[src/rtl/digital_clock_alarm.sv]
// Binary HH:MM:SS clock with 1 Hz prescaler, runtime set, run/pause,
// optional 12-hour display and an HH:MM alarm with a sticky flag.
module digital_clock_alarm #(
  parameter int unsigned TICK_DIV     = 10_000_000,
  parameter bit          HOUR_MODE_12 = 1'b0
) (
  input  logic       clk,
  input  logic       reset,
  input  logic       run,
  input  logic       set_valid,
  input  logic [1:0] set_field,
  input  logic [5:0] set_value,
  output logic       set_err,
  input  logic       alarm_wr,
  input  logic [4:0] alarm_hours,
  input  logic [5:0] alarm_minutes,
  input  logic       alarm_en,
  input  logic       alarm_clr,
  output logic       alarm,
  output logic       tick,
  output logic [5:0] hours,
  output logic [5:0] minutes,
  output logic [5:0] seconds,
  output logic       pm,
  output logic [5:0] hours_oeb,
  output logic [5:0] minutes_oeb,
  output logic [5:0] seconds_oeb
);

  localparam logic [31:0] PRESC_MAX = 32'(TICK_DIV - 1);

  logic [31:0] presc_q, presc_d;
  logic [5:0]  sec_q, sec_d, min_q, min_d;
  logic [4:0]  hr_q, hr_d;
  logic [4:0]  alm_h_q, alm_h_d;
  logic [5:0]  alm_m_q, alm_m_d;
  logic        alarm_q, alarm_d;
  logic        set_err_q, set_err_d;
  logic        oeb_q;

  logic [5:0]  sec_adv, min_adv;
  logic [4:0]  hr_adv, hr_disp;
  logic        carry_s, carry_m, set_ok, alarm_hit;

  assign tick = run && (presc_q == PRESC_MAX);

  always_comb begin
    carry_s = tick && (sec_q == 6'd59);
    carry_m = carry_s && (min_q == 6'd59);
    sec_adv = tick    ? ((sec_q == 6'd59) ? 6'd0 : sec_q + 6'd1) : sec_q;
    min_adv = carry_s ? ((min_q == 6'd59) ? 6'd0 : min_q + 6'd1) : min_q;
    hr_adv  = carry_m ? ((hr_q  == 5'd23) ? 5'd0 : hr_q  + 5'd1) : hr_q;

    case (set_field)
      2'd0, 2'd1: set_ok = set_valid && (set_value <= 6'd59);
      2'd2:       set_ok = set_valid && (set_value <= 6'd23);
      default:    set_ok = 1'b0;
    endcase
    set_err_d = set_valid && !set_ok;

    // A written field takes the new value; any carry into it is dropped
    sec_d = (set_ok && set_field == 2'd0) ? set_value      : sec_adv;
    min_d = (set_ok && set_field == 2'd1) ? set_value      : min_adv;
    hr_d  = (set_ok && set_field == 2'd2) ? set_value[4:0] : hr_adv;

    if (set_ok && set_field == 2'd0)
      presc_d = 32'd0;
    else if (tick)
      presc_d = 32'd0;
    else if (run)
      presc_d = presc_q + 32'd1;
    else
      presc_d = presc_q;

    alm_h_d = alm_h_q;
    alm_m_d = alm_m_q;
    if (alarm_wr && alarm_hours <= 5'd23 && alarm_minutes <= 6'd59) begin
      alm_h_d = alarm_hours;
      alm_m_d = alarm_minutes;
    end

    // Compare against the tick-advanced time so set writes never fire it
    alarm_hit = tick && alarm_en && (sec_adv == 6'd0) &&
                (min_adv == alm_m_q) && (hr_adv == alm_h_q);
    if (alarm_hit)
      alarm_d = 1'b1;
    else if (alarm_clr)
      alarm_d = 1'b0;
    else
      alarm_d = alarm_q;
  end

  always_ff @(posedge clk) begin
    if (!reset) begin
      presc_q   <= '0;
      sec_q     <= '0;
      min_q     <= '0;
      hr_q      <= '0;
      alm_h_q   <= '0;
      alm_m_q   <= '0;
      alarm_q   <= 1'b0;
      set_err_q <= 1'b0;
      oeb_q     <= 1'b1;
    end else begin
      presc_q   <= presc_d;
      sec_q     <= sec_d;
      min_q     <= min_d;
      hr_q      <= hr_d;
      alm_h_q   <= alm_h_d;
      alm_m_q   <= alm_m_d;
      alarm_q   <= alarm_d;
      set_err_q <= set_err_d;
      oeb_q     <= 1'b0;
    end
  end

  always_comb begin
    if (hr_q == 5'd0)
      hr_disp = 5'd12;
    else if (hr_q > 5'd12)
      hr_disp = hr_q - 5'd12;
    else
      hr_disp = hr_q;
  end

  assign hours       = HOUR_MODE_12 ? {1'b0, hr_disp} : {1'b0, hr_q};
  assign pm          = HOUR_MODE_12 && (hr_q >= 5'd12);
  assign minutes     = min_q;
  assign seconds     = sec_q;
  assign alarm       = alarm_q;
  assign set_err     = set_err_q;
  assign hours_oeb   = {6{oeb_q}};
  assign minutes_oeb = {6{oeb_q}};
  assign seconds_oeb = {6{oeb_q}};

endmodule

[config.mk]
export PLATFORM = ihp-sg13g2
export DESIGN_NAME = digital_clock_alarm
export DESIGN_NICKNAME = d
export VERILOG_FILES = /design/src/rtl/digital_clock_alarm.sv
export SDC_FILE = /design/constraint.sdc
export NUM_CORES = 1
export LEC_CHECK = 0
export ABC_AREA = 1
export BUFFER_PORTS_ARGS = -buffer_cell sg13g2_buf_2
export CORE_MARGIN = 20
export CORE_UTILIZATION = 57
export DETAILED_ROUTE_END_ITERATION = 16
export GPL_TIMING_DRIVEN = 0
export PLACE_DENSITY_LB_ADDON = 0.15
export SYNTH_ARGS = -nofsm -noshare
export SYNTH_HDL_FRONTEND = slang
export SYNTH_SLANG_ARGS = --single-unit
[constraint.sdc]
create_clock -name clk -period 2.11 [get_ports clk]
set_input_delay 0.3165 -clock clk [delete_from_list [all_inputs] [get_ports clk]]
set_output_delay 0.3165 -clock clk [all_outputs]
set_load 0.05 [all_outputs]
## After elaboration in Yosys (flattened, before gate mapping)

Index checks and enable logic that the tools add are counted.

| operators by class | value |
|---|---|
| add/sub/neg operators | 4 |
| $lt $le $gt $ge | 4 |
| eq/ne operators | 8 |
| mux-type cells | 13 |
| bitwise logic cells | 1 |
| reduce and logical (&&, ||, !) cells | 21 |

Operators with widths:

| cell | number |
|---|---|
| 6-bit 2-to-1 mux | 6 |
| 32-bit by 1-bit adder with 32-bit output, second input constant | 1 |
| 32-bit by 24-bit equality test with 1-bit output, second input constant | 1 |
| 1-bit logical AND | 15 |
| 5-bit 2-to-1 mux | 3 |
| 6-bit by 1-bit adder with 6-bit output, second input constant | 2 |
| 6-bit equality test, second input constant | 2 |
| 6-bit <= comparator, second input constant | 2 |
| 6-bit equality test | 1 |
| 6-bit by 5-bit <= comparator with 1-bit output, second input constant | 1 |
| 6-bit zero test | 1 |
| 5-bit by 1-bit adder with 5-bit output, second input constant | 1 |
| 5-bit equality test | 1 |
| 5-bit equality test, second input constant | 1 |
| 5-bit <= comparator, second input constant | 1 |
| 1-bit 2-to-1 mux | 3 |
| 3-bit OR reduction | 1 |
| 2-bit by 1-bit equality test with 1-bit output, second input constant | 1 |
| 2-bit equality test, second input constant | 1 |
| 2-bit zero test | 1 |
| 1-bit case mux with 2 select lines | 1 |
| 2-bit nonzero test | 1 |
| 2-bit OR reduction | 1 |
| 1-bit zero test | 1 |
| 1-bit NOT | 1 |

| word-level totals | value |
|---|---|
| register bits after elaboration | 63 |
| input port bits | 26 |
| output and inout bits | 40 |
| word-level logic and storage cells | 60 |

## Depth between registers and ports, before layout

Gate-level depths: netlist (run 1).

| depth | value |
|---|---|
| depth after elaboration | 8 |
| gate-level depth with buffers | 21 |
| depth with buffers taken out | 21 |

## Worst setup path before layout (run 1)

No wires, ideal clock.

| path | value |
|---|---|
| kind | in2reg |
| start | in run |
| end | reg alarm_q (netlist: alarm) |
| arrival | 1748 ps |
| data required time | 1992 ps |
| setup slack | 244 ps |
| stages on the path | 16 |
| path buffers | 1 |
| cells stage by stage | buf_8 > inv_4 > nor2_1 > nand3_1 > nor2b_2 > nand4_1 > nor3_2 > nand4_1 > nor3_2 > nand3_1 > nand2_2 > nand2_2 > xnor2_1 > nor3_2 > nor2b_1 > nor2b_2 |

| on the way | value |
|---|---|
| longest elaborated chain between the ends | 7 |
| elaborated cells between the ends (all ways) | 15 |

Ends and longest elaborated chain:

| what | RTL line | text |
|---|---|---|
| start, declared | 9 | `input logic run,` |
| 1-bit logical AND (*) | 45 | `assign tick = run && (presc_q == PRESC_MAX);` |
| 1-bit logical AND / 6-bit 2-to-1 mux (equally long branches) | 48, 50 |  |
| 6-bit 2-to-1 mux (tied with other cells) | 51 | `min_adv = carry_s ? ((min_q == 6'd59) ? 6'd0 : min_q + 6'd1) : min_q;` |
| 6-bit equality test (tied with other cells) | 84 | `(min_adv == alm_m_q) && (hr_adv == alm_h_q);` |
| 1-bit logical AND / 5-bit equality test (equally long branches) | 83, 84 |  |
| 1-bit logical AND (*) | 84 |  |
| 1-bit 2-to-1 mux / 2-bit nonzero test (equally long branches) | n/a |  |
| end signal, assigned | 111 | `alarm_q <= alarm_d;` |
| end, declared | 37 | `logic alarm_q, alarm_d;` |

Mark *: on every way between the ends. The rest lies on a longest branch, timed or not.
A chain may end at the register's enable or synchronous reset.

## Final worst setup path (run 1)

| path | value |
|---|---|
| start | reg presc_q[4] |
| end | reg alarm_q (netlist: alarm) |

| on the way | value |
|---|---|
| longest elaborated chain between the ends | 8 |
| elaborated cells between the ends (all ways) | 16 |

Ends and longest elaborated chain:

| what | RTL line | text |
|---|---|---|
| start, declared | 32 | `logic [31:0] presc_q, presc_d;` |
| start signal, assigned | 105 | `presc_q <= presc_d;` |
| 32-bit by 24-bit equality test with 1-bit output (*) | 45 |  |
| 1-bit logical AND (*) | 45 |  |
| 1-bit logical AND / 6-bit 2-to-1 mux (equally long branches) | 48, 50 |  |
| 6-bit 2-to-1 mux (tied with other cells) | 51 |  |
| 6-bit equality test (tied with other cells) | 84 |  |
| 1-bit logical AND / 5-bit equality test (equally long branches) | 83, 84 |  |
| 1-bit logical AND (*) | 84 |  |
| 1-bit 2-to-1 mux / 2-bit nonzero test (equally long branches) | n/a |  |

Marks and branches as above.

==> results_dict.tcl, run 1 <==
set metrics [dict create \
    synthesis.area_per_instance_sq_um 12.9 \
    final_antenna_net_count 0 \
    power_mw 2.81 \
    globalRouteTotalUtil 0.0874 \
    placeableCoreArea_sq_um 11600 \
    cts-root-to-sink-buffers 2 \
    timing.hold.worst.class "primary input to flop" \
    holdPathEnd "alm_h_q[3]" \
    diodes 0 \
    yosysTopAreaCellShare 0.449 \
    synth_ff_type "sg13g2_dfrbpq_1" \
    status "complete, but fails checks" \
    netlist_area_sq_um 6870 \
    portBuffers 61 \
    drive_above_1_share 0.193 \
    start_to_end_type_of_the_worst_setup_path "flop to flop" \
    ios 66 \
    synth_seq_area_share 0.449 \
    layout.filler_cells 565 \
    grt_pass1_wl_mm 22.2 \
    die_h_um 150 \
    setup_total_negative_slack_ps 0 \
    critical_path_s_largest_stage_delay_ps 220 \
    cts_tree "done" \
    grt_pass1_vias 3712 \
    fin_area_sq_um 8740 \
    cts_max_level 4 \
    place_hpwl_mm 11.3 \
    clock_skew_ps 7.87 \
    cellLeakagePower_nw 217 \
    routed_wirelength_mm 14.4 \
    antenna_found_initial 0 \
    wl_metal4_um 650 \
    crit_path_start_kind "flop" \
    insertion_delay_to_the_later_sink_of_the_worst_skew_pair_ps 330 \
    slew-limit-headroom 0.896 \
    design.die.area_sq_um 22400 \
    finalMaxSlewViolations 0 \
    critical_path.reg2reg.startpoint "presc_q[4]" \
    grt_max_degree 17 \
    post_cts_hold_buffer_count 0 \
    cp_data_arrival_time_ps 2230 \
    worst_setup_slack_for_register_to_register_paths_ps 80 \
    yosys.cell_types.count 27 \
    initial_drc_count 234 \
    gp_congestion 0.508 \
    post-route-period-util 0.960 \
    timing.final.hold_violations 0 \
    cts_made_buffers 17 \
    crit_path_top_delay_cell "sg13g2_nand4_1" \
    vias_per_cell 5.35 \
    start_util 0.593 \
    dominant_cell_type_by_area_after_synthesis "sg13g2_dfrbpq_1" \
    crit_path_frequent_cell "sg13g2_nor3_2" \
    area_growth_syn_to_layout_pct 27.3 \
    setup.worst_path.end_class "flop" \
    metal2Wirelength_mm 7.34 \
    whs_path_depth 3 \
    nets 746 \
    maxClockFrequency_mhz 494 \
    postPlaceCellArea_sq_um 7980 \
    tapcell.inserted 0 \
    leading_cell_type_in_the_layout_fill_and_taps_excluded "sg13g2_buf_1" \
    worstRegToRegCells 15 \
    ys_top_cells_by_area "sg13g2_dfrbpq_1, sg13g2_nor2_1, sg13g2_nand2_1" \
    wire_per_inst_um 20.1 \
    clkSinkCount 63 \
    area.sequential_sq_um 3120 \
    powerDensity_nw_per_um2 321 \
    floorplan.rows 28 \
    layout_common_cells "sg13g2_buf_1, sg13g2_inv_1, sg13g2_nor2_1" \
    fanout_violations 1 \
    postSynthRegisterBits 63 \
    drt_drc_violations_left 0 \
    failing_checks "fanout limit" \
    critPathMaxFanout 4 \
    grt-ovfl-total 0 \
    syn-instance-count 531 \
    metal3_wirelength_mm 6.32 \
    die_w_um 150 \
    via_count 3847 \
    period_needed_ps 2030 \
    maxcap_violations 0 \
    count_of_endpoints_failing_setup_in_the_final_report 0 \
    clock_tree.root_cell "sg13g2_buf_4" \
    cp_cell_sequence "and3_2 > nand2_2 > nor2_2 > nand4_1 > nor3_2 > nand4_1 > nor3_2 > buf_1 > buf_1 > nand3_1 > nand2_2 > xnor2_1 > nor3_2 > nor2b_1 > nor2b_2" \
    worst-slew-pin-transition_ps 262 \
    required_ps 2320 \
    reg2reg_to "alarm" \
    multiInputGateArea_sq_um 3160 \
    vdd_ir_drop_max_mv 3.53 \
    hold_path_startpoint "alarm_hours[3]" \
    detail_route.first_pass.iterations 4 \
    yosysWarnings 1 \
    cts.reportedPaths.clkPinSlew_ps 30 \
]
==> final cells by class <==
type                            count  area share
Timing Repair Buffer              107       0.103
Inverter                           78      0.0506
Clock buffer                       17      0.0448
Multi-Input combinational cell    354       0.361
Clock inverter                      1    0.000623
Buffer                             34      0.0301
Tie cell                           65      0.0540
Sequential cell                    63       0.356
==> worst max-delay path: cells and delay by family, from the launching register on <==
family                    cells  cell delay [ps]
buffers and inverters         2              190
and+or+nand+nor              12             1440
DFF                           1              190
xor gates and xnor gates      1               80
==> stage by stage <==
step | util | instances | hold slack (ps) | worst slack (ps)
after detailed placement | 0.689 | 669 | 301 | -141
after CTS | 0.725 | 689 | 144 | 2.43
final | 0.755 | 719 | 159 | 84.5
after global routing | 0.755 | 719 | 135 | -51.7
after floorplan | - | 594 | 280 | 244
after global placement | 0.680 | 655 | 293 | -76.6
==> worst max-delay path by stage <==
stage | start | endpoint | slack (ps) | cells after the start
2_1_floorplan | run | alarm | 240 | 16
3_3_place_gp | run | alarm | -80 | 16
3_5_place_dp | run | alarm | -140 | 16
4_1_cts | presc_q[23] | alarm | 2 | 18
5_1_grt | presc_q[23] | alarm | -50 | 17
6_report | presc_q[4] | alarm | 80 | 15
==> metal layers <==
| metal | GRT usage | up-vias | part of all wire |
|---|---|---|---|
| Metal1 | - | 2068 | - |
| Metal2 | 0.212 | 1660 | 0.51 |
| Metal3 | 0.144 | 111 | 0.44 |
| Metal4 | 0.00126 | 8 | 0.045 |
| Metal5 | 0 | - | 0.0071 |
==> state kept, by name (all words and copies together), names as in the netlist <==
| register | flops |
|---|---|
| presc_q | 32 |
| alm_m_q | 6 |
| minutes | 6 |
| seconds | 6 |
| alm_h_q | 5 |
| hr_q | 5 |
| alarm | 1 |
| oeb_q | 1 |
| set_err | 1 |
==> cell families after synthesis <==
logic type,synth area share
xor+xnor,0.0106
buf+inv,0.102
simple gates,0.351
compound gates,0.0851
flops,0.449
other cells,0.00211
==> cell usage after synthesis (5+ instances only) <==
master / n
sg13g2_o21ai_1: 31
sg13g2_nor2_1: 73
sg13g2_nor3_1: 53
sg13g2_nor2b_1: 5
sg13g2_inv_1: 75
sg13g2_xnor2_1: 5
sg13g2_nand2_2: 5
sg13g2_dfrbpq_1: 63
sg13g2_nand2_1: 72
sg13g2_nand4_1: 16
sg13g2_nand3_1: 42
sg13g2_buf_1: 33
sg13g2_nor2_2: 7
sg13g2_a21oi_1: 32
==> report_power, final <==
part	switching (mW)	internal, mW
Clock	0.325	0.571
Sequential	0.0185	1.66
Combinational	0.160	0.0721
==> timing repair <==
action	in CTS	in global routing
setup buffers	2	31
endpoints found under the setup margin	1	6
pin swaps	2	22
gates resized for setup	0	37
(Power assumes the default switching activity.)
==> run 2, diff against run 1 <==
==> constraint.sdc (replaced) <==
create_clock -name clk -period 2.2 [get_ports clk]
set_input_delay 0.33 -clock clk [delete_from_list [all_inputs] [get_ports clk]]
set_output_delay 0.33 -clock clk [all_outputs]
set_load 0.05 [all_outputs]
==> results_dict.tcl, run 2 (synthesized netlist as in run 1, its figures left out) <==
set metrics [dict create \
    rsz_0062_raised_after_global_routing "true" \
    powerDensity_nw_per_um2 316 \
    cellLeakagePower_nw 230 \
    wire_per_inst_um 19.8 \
    setup.worst_path.end_class "flop" \
    cts_made_buffers 17 \
    insertion_delay_to_the_later_sink_of_the_worst_skew_pair_ps 330 \
    portBuffers 61 \
    via_count 3773 \
    leading_cell_type_in_the_layout_fill_and_taps_excluded "sg13g2_inv_1" \
    detail_route.first_pass.iterations 4 \
    path_buf_inv 3 \
    clock_skew_ps 5.01 \
    area_growth_syn_to_layout_pct 24.0 \
    crit_path_start_kind "flop" \
    cts_max_level 4 \
    post_cts_hold_buffer_count 0 \
    drt_drc_violations_left 0 \
    start_to_end_type_of_the_worst_setup_path "flop to flop" \
    final_antenna_net_count 0 \
    diodes 0 \
    grt_pass1_vias 3710 \
    grt_pass1_wl_mm 22.1 \
    die_w_um 150 \
    failing_checks "fanout limit" \
    die_h_um 150 \
    antenna_found_initial 0 \
    slew-limit-headroom 0.901 \
    floorplan.rows 28 \
    cp_data_arrival_time_ps 2350 \
    vdd_ir_drop_max_mv 4.92 \
    gp_congestion 0.508 \
    placeableCoreArea_sq_um 11600 \
    grt-ovfl-total 0 \
    cts_tree "done" \
    fanout_violations 1 \
    initial_drc_count 190 \
    clock_tree.root_cell "sg13g2_buf_4" \
    crit_path_frequent_cell "sg13g2_nor3_2" \
    start_util 0.593 \
    nets 729 \
    cts.reportedPaths.clkPinSlew_ps 30 \
    design.die.area_sq_um 22400 \
    timing.final.hold_violations 0 \
    critical_path.top_delay_family "simple AND/OR/NAND/NOR gates" \
    crit_path_top_delay_cell "sg13g2_nand4_1" \
    status "complete, but fails checks" \
    ios 66 \
    critPathMaxFanout 4 \
    place_hpwl_mm 11.3 \
    count_of_endpoints_failing_setup_in_the_final_report 0 \
    required_ps 2410 \
    maxClockFrequency_mhz 467 \
    critical_path_s_largest_stage_delay_ps 240 \
    maxcap_violations 0 \
    largest_reg_flops 32 \
    worst-slew-pin-transition_ps 249 \
    largest-register "presc_q" \
    drive_above_1_share 0.154 \
    fin_area_sq_um 8520 \
    grt_max_degree 17 \
    timing.hold.worst.class "primary input to flop" \
    globalRouteTotalUtil 0.0874 \
    post-route-period-util 0.972 \
    clkSinkCount 63 \
    power_mw 2.69 \
    layout_common_cells "sg13g2_inv_1, sg13g2_nor2_1, sg13g2_nand2_1, sg13g2_tiehi" \
    period_needed_ps 2140 \
    vias_per_cell 5.37 \
    cp_cell_sequence "inv_1 > nor3_2 > nand3_1 > nor2b_2 > nand4_1 > nor3_2 > nand4_1 > nor3_2 > buf_1 > buf_1 > nand3_1 > nand2_2 > xnor2_1 > nor3_2 > nor2b_1 > nor2b_2" \
    finalMaxSlewViolations 0 \
    routed_wirelength_mm 13.9 \
    tapcell.inserted 0 \
    postPlaceCellArea_sq_um 7980 \
    cts-root-to-sink-buffers 2 \
]
-- run 2: cell types whose count changed in the layout (fill, tap and decap cells not counted) --
cell | before | now
sg13g2_dfrbpq_2 | 16 | 1
sg13g2_nand2_1 | 63 | 70
sg13g2_nor3_2 | 8 | 5
sg13g2_nor3_1 | 48 | 51
sg13g2_nor2_2 | 12 | 9
sg13g2_nand2_2 | 14 | 7
sg13g2_buf_1 | 76 | 61
sg13g2_nor2_1 | 68 | 71
sg13g2_buf_4 | 2 | 1
sg13g2_inv_1 | 75 | 76
sg13g2_dfrbpq_1 | 47 | 62
sg13g2_buf_2 | 63 | 62
sg13g2_inv_4 | 3 | 2
-- run 2: metal layers --
metal / share of wire / wire length [um] / up-vias / GRT usage
Metal5: 0 / 0 / - / 0
Metal4: 0.033 / 454 / 0 / 0.00126
Metal3: 0.46 / 6340 / 83 / 0.144
Metal2: 0.51 / 7120 / 1655 / 0.212
Metal1: - / - / 2035 / -
-- run 2: through the flow --
step / setup slack (ps) / std cells / setup TNS, ps / hold slack (ps) / util
after floorplan: 320 / 594 / 0 / 280 / -
after global placement: -0.0937 / 655 / -0.0937 / 293 / 0.680
after detailed placement: -64.5 / 669 / -64.5 / 301 / 0.689
after CTS: 76.6 / 688 / 0 / 158 / 0.724
after global routing: -53.9 / 702 / -53.9 / 149 / 0.736
final: 60.6 / 702 / 0 / 171 / 0.736
-- run 2: worst paths after layout --
kind / to / from / cells past startpoint / slack (ps)
worst min-delay path: alm_h_q[3] / alarm_hours[3] / 3 / 170
worst min register to register: alm_m_q[5] / alm_m_q[5] / 2 / 310
worst max-delay path: alarm / presc_q[23] / 16 / 60
worst max register to register: alarm / presc_q[23] / 16 / 60
-- run 2: repair_timing --
action / in CTS / in global routing
pin swaps: 1 / 9
setup buffers: 1 / 14
resized for setup: 0 / 7
setup endpoints to repair: 1 / 4
-- run 2: power breakdown --
part           switching [mW]  internal (mW)
clock network           0.313          0.548
logic                   0.153         0.0685
registers              0.0175           1.59
total                   0.484           2.21
-- run 2: final cells by class --
type | instances | area, sq um
buffer | 34 | 263
clock buffer | 17 | 392
clock inverter | 1 | 5.44
fill | 573 | 3060
inverter | 78 | 437
multi-input combinational | 354 | 3100
sequential | 63 | 3090
tie | 65 | 472
timing repair buffer | 90 | 766
-- run 2: tightest hold or removal path: stages --
cell and delay, ps:
sg13g2_buf_2 60, sg13g2_inv_1 30, sg13g2_a21oi_1 50
==> run 3, diff against run 2 <==
--- a/config.mk
+++ b/config.mk
@@ -10,7 +10,6 @@
 export CORE_MARGIN = 20
 export CORE_UTILIZATION = 57
 export DETAILED_ROUTE_END_ITERATION = 16
-export GPL_TIMING_DRIVEN = 0
 export PLACE_DENSITY_LB_ADDON = 0.15
 export SYNTH_ARGS = -nofsm -noshare
 export SYNTH_HDL_FRONTEND = slang
==> results_dict.tcl, run 3 (synthesized netlist as in run 1, its figures left out) <==
set metrics [dict create \
    status "complete, but fails checks" \
    failing_checks "fanout limit" \
    tapcell.inserted 0 \
    fin_worst_hold_slack_ps 172 \
    antenna_found_initial 0 \
    post_cts.repair.setup_buffers 0 \
    vdd_ir_drop_max_mv 4.28 \
    diodes 0 \
    area_growth_syn_to_layout_pct 19.1 \
    nets 685 \
    grt-ovfl-total 0 \
    post-route-period-util 0.905 \
    maxcap_violations 0 \
    cts-root-to-sink-buffers 2 \
    wire_per_inst_um 20.8 \
    detail_route.first_pass.iterations 4 \
    grt_pass1_vias 3636 \
    layout.filler_cells 592 \
    setup_total_negative_slack_ps 0 \
    cts_max_level 4 \
    timing.final.hold_violations 0 \
    cts.reportedPaths.clkPinSlew_ps 40 \
    die_w_um 150 \
    period_needed_ps 1990 \
    finalMaxSlewViolations 0 \
    slew-limit-headroom 0.885 \
    start_to_end_type_of_the_worst_setup_path "flop to flop" \
    leading_cell_type_in_the_layout_fill_and_taps_excluded "sg13g2_inv_1" \
    vias_per_cell 5.48 \
    grt_pass1_wl_mm 21.8 \
    setup.worst_path.end_class "flop" \
    design.die.area_sq_um 22400 \
    powerDensity_nw_per_um2 328 \
    cp_data_arrival_time_ps 2210 \
    clkSinkCount 63 \
    multiInputGateArea_sq_um 3090 \
    routed_wirelength_mm 13.7 \
    cts_made_buffers 17 \
    largest-register "presc_q" \
    area.sequential_sq_um 3090 \
    clock_tree.root_cell "sg13g2_buf_4" \
    gp_congestion 0.515 \
    clock_skew_ps 5.78 \
    floorplan.rows 28 \
    maxClockFrequency_mhz 502 \
    crit_path_start_kind "flop" \
    die_h_um 150 \
    grt_max_degree 17 \
    post_cts_hold_buffer_count 0 \
    via_count 3607 \
    globalRouteTotalUtil 0.0858 \
    cellLeakagePower_nw 247 \
    rsz_0062_raised_after_global_routing "false" \
    largest_reg_flops 32 \
    placeableCoreArea_sq_um 11600 \
    portBuffers 63 \
    ios 66 \
    insertion_delay_to_the_later_sink_of_the_worst_skew_pair_ps 330 \
    start_util 0.593 \
    count_of_endpoints_failing_setup_in_the_final_report 0 \
    final_antenna_net_count 0 \
    cts_tree "done" \
    required_ps 2420 \
    place_hpwl_mm 11.1 \
    initial_drc_count 198 \
    critPathMaxFanout 6 \
    worst-slew-pin-transition_ps 288 \
    drive_above_1_share 0.161 \
    timing.hold.worst.class "primary input to flop" \
    fanout_violations 1 \
    drt_drc_violations_left 0 \
    layout_common_cells "sg13g2_inv_1, sg13g2_nor2_1, sg13g2_nand2_1, sg13g2_buf_2" \
]
==> run 3: changes by cell type in the layout (fill, tap and decap cells not counted) <==
cell / previous run / this run
sg13g2_buf_1: 61 / 16
sg13g2_buf_2: 62 / 64
sg13g2_buf_8: 17 / 16
sg13g2_dfrbpq_1: 62 / 63
sg13g2_dfrbpq_2: 1 / 0
sg13g2_nor2_1: 71 / 73
sg13g2_nor2_2: 9 / 7
==> run 3: worst max-delay path, stage by stage (launching register included) <==
cell and delay (ps):
sg13g2_dfrbpq_1 240, sg13g2_inv_1 70, sg13g2_nor2_1 70, sg13g2_nand3_1 110
sg13g2_nor2_2 90, sg13g2_nand4_1 190, sg13g2_nor3_2 120, sg13g2_buf_1 140
sg13g2_nand4_1 160, sg13g2_nand2_1 100, sg13g2_nand2_1 80, sg13g2_nand2_1 50
sg13g2_nand2_1 60, sg13g2_nor3_1 110, sg13g2_nand3_1 120, sg13g2_nor3_2 80
sg13g2_nor2b_1 50, sg13g2_nor2b_2 40
==> run 3: through the flow <==
stage	setup WS (ps)	cells	util	power (mW)	area, sq um
floorplan	320	594	-	1.76	7330
global placement	158	640	0.670	1.82	7760
detailed placement	79.8	640	0.670	1.83	7760
global route	9.39	658	0.706	2.76	8180
finish	209	658	0.706	2.68	8180
CTS	175	658	0.704	2.69	8160
==> run 3: final cells by class <==
cell class                      instances  share of cell area
Multi-Input combinational cell        354               0.378
Clock buffer                           17              0.0479
Timing Repair Buffer                   80              0.0852
Clock inverter                          1            0.000665
Sequential cell                        63               0.377
Tie cell                               65              0.0577
Inverter                               78              0.0535
==> run 3: layer usage <==
metal / vias up / routed length, um / track usage
Metal5: - / 37 / 0
Metal4: 2 / 589 / 0.000837
Metal3: 102 / 6360 / 0.143
Metal2: 1564 / 6700 / 0.206
Metal1: 1939 / - / -
==> run 3: final timing paths <==
path / startpoint / slack [ps] / depth (start not counted) / endpoint
worst max-delay path: presc_q[12] / 210 / 17 / alarm
worst min-delay path: alarm_hours[4] / 170 / 3 / alm_h_q[4]
worst max register to register: presc_q[12] / 210 / 17 / alarm
worst min register to register: alm_m_q[5] / 310 / 2 / alm_m_q[5]
==> run 3: power by group <==
group / switching, mW / internal [mW] / total, mW
clock: 0.319 / 0.548 / 0.867
sequential: 0.0188 / 1.59 / 1.61
combinational: 0.149 / 0.0592 / 0.208
total: 0.487 / 2.20 / 2.68
==> run 3: what timing repair did <==
item / in CTS / in global routing
hold endpoints to repair: 0 / 0
endpoints found under the setup margin: 0 / 2
gates resized for setup: 0 / 4
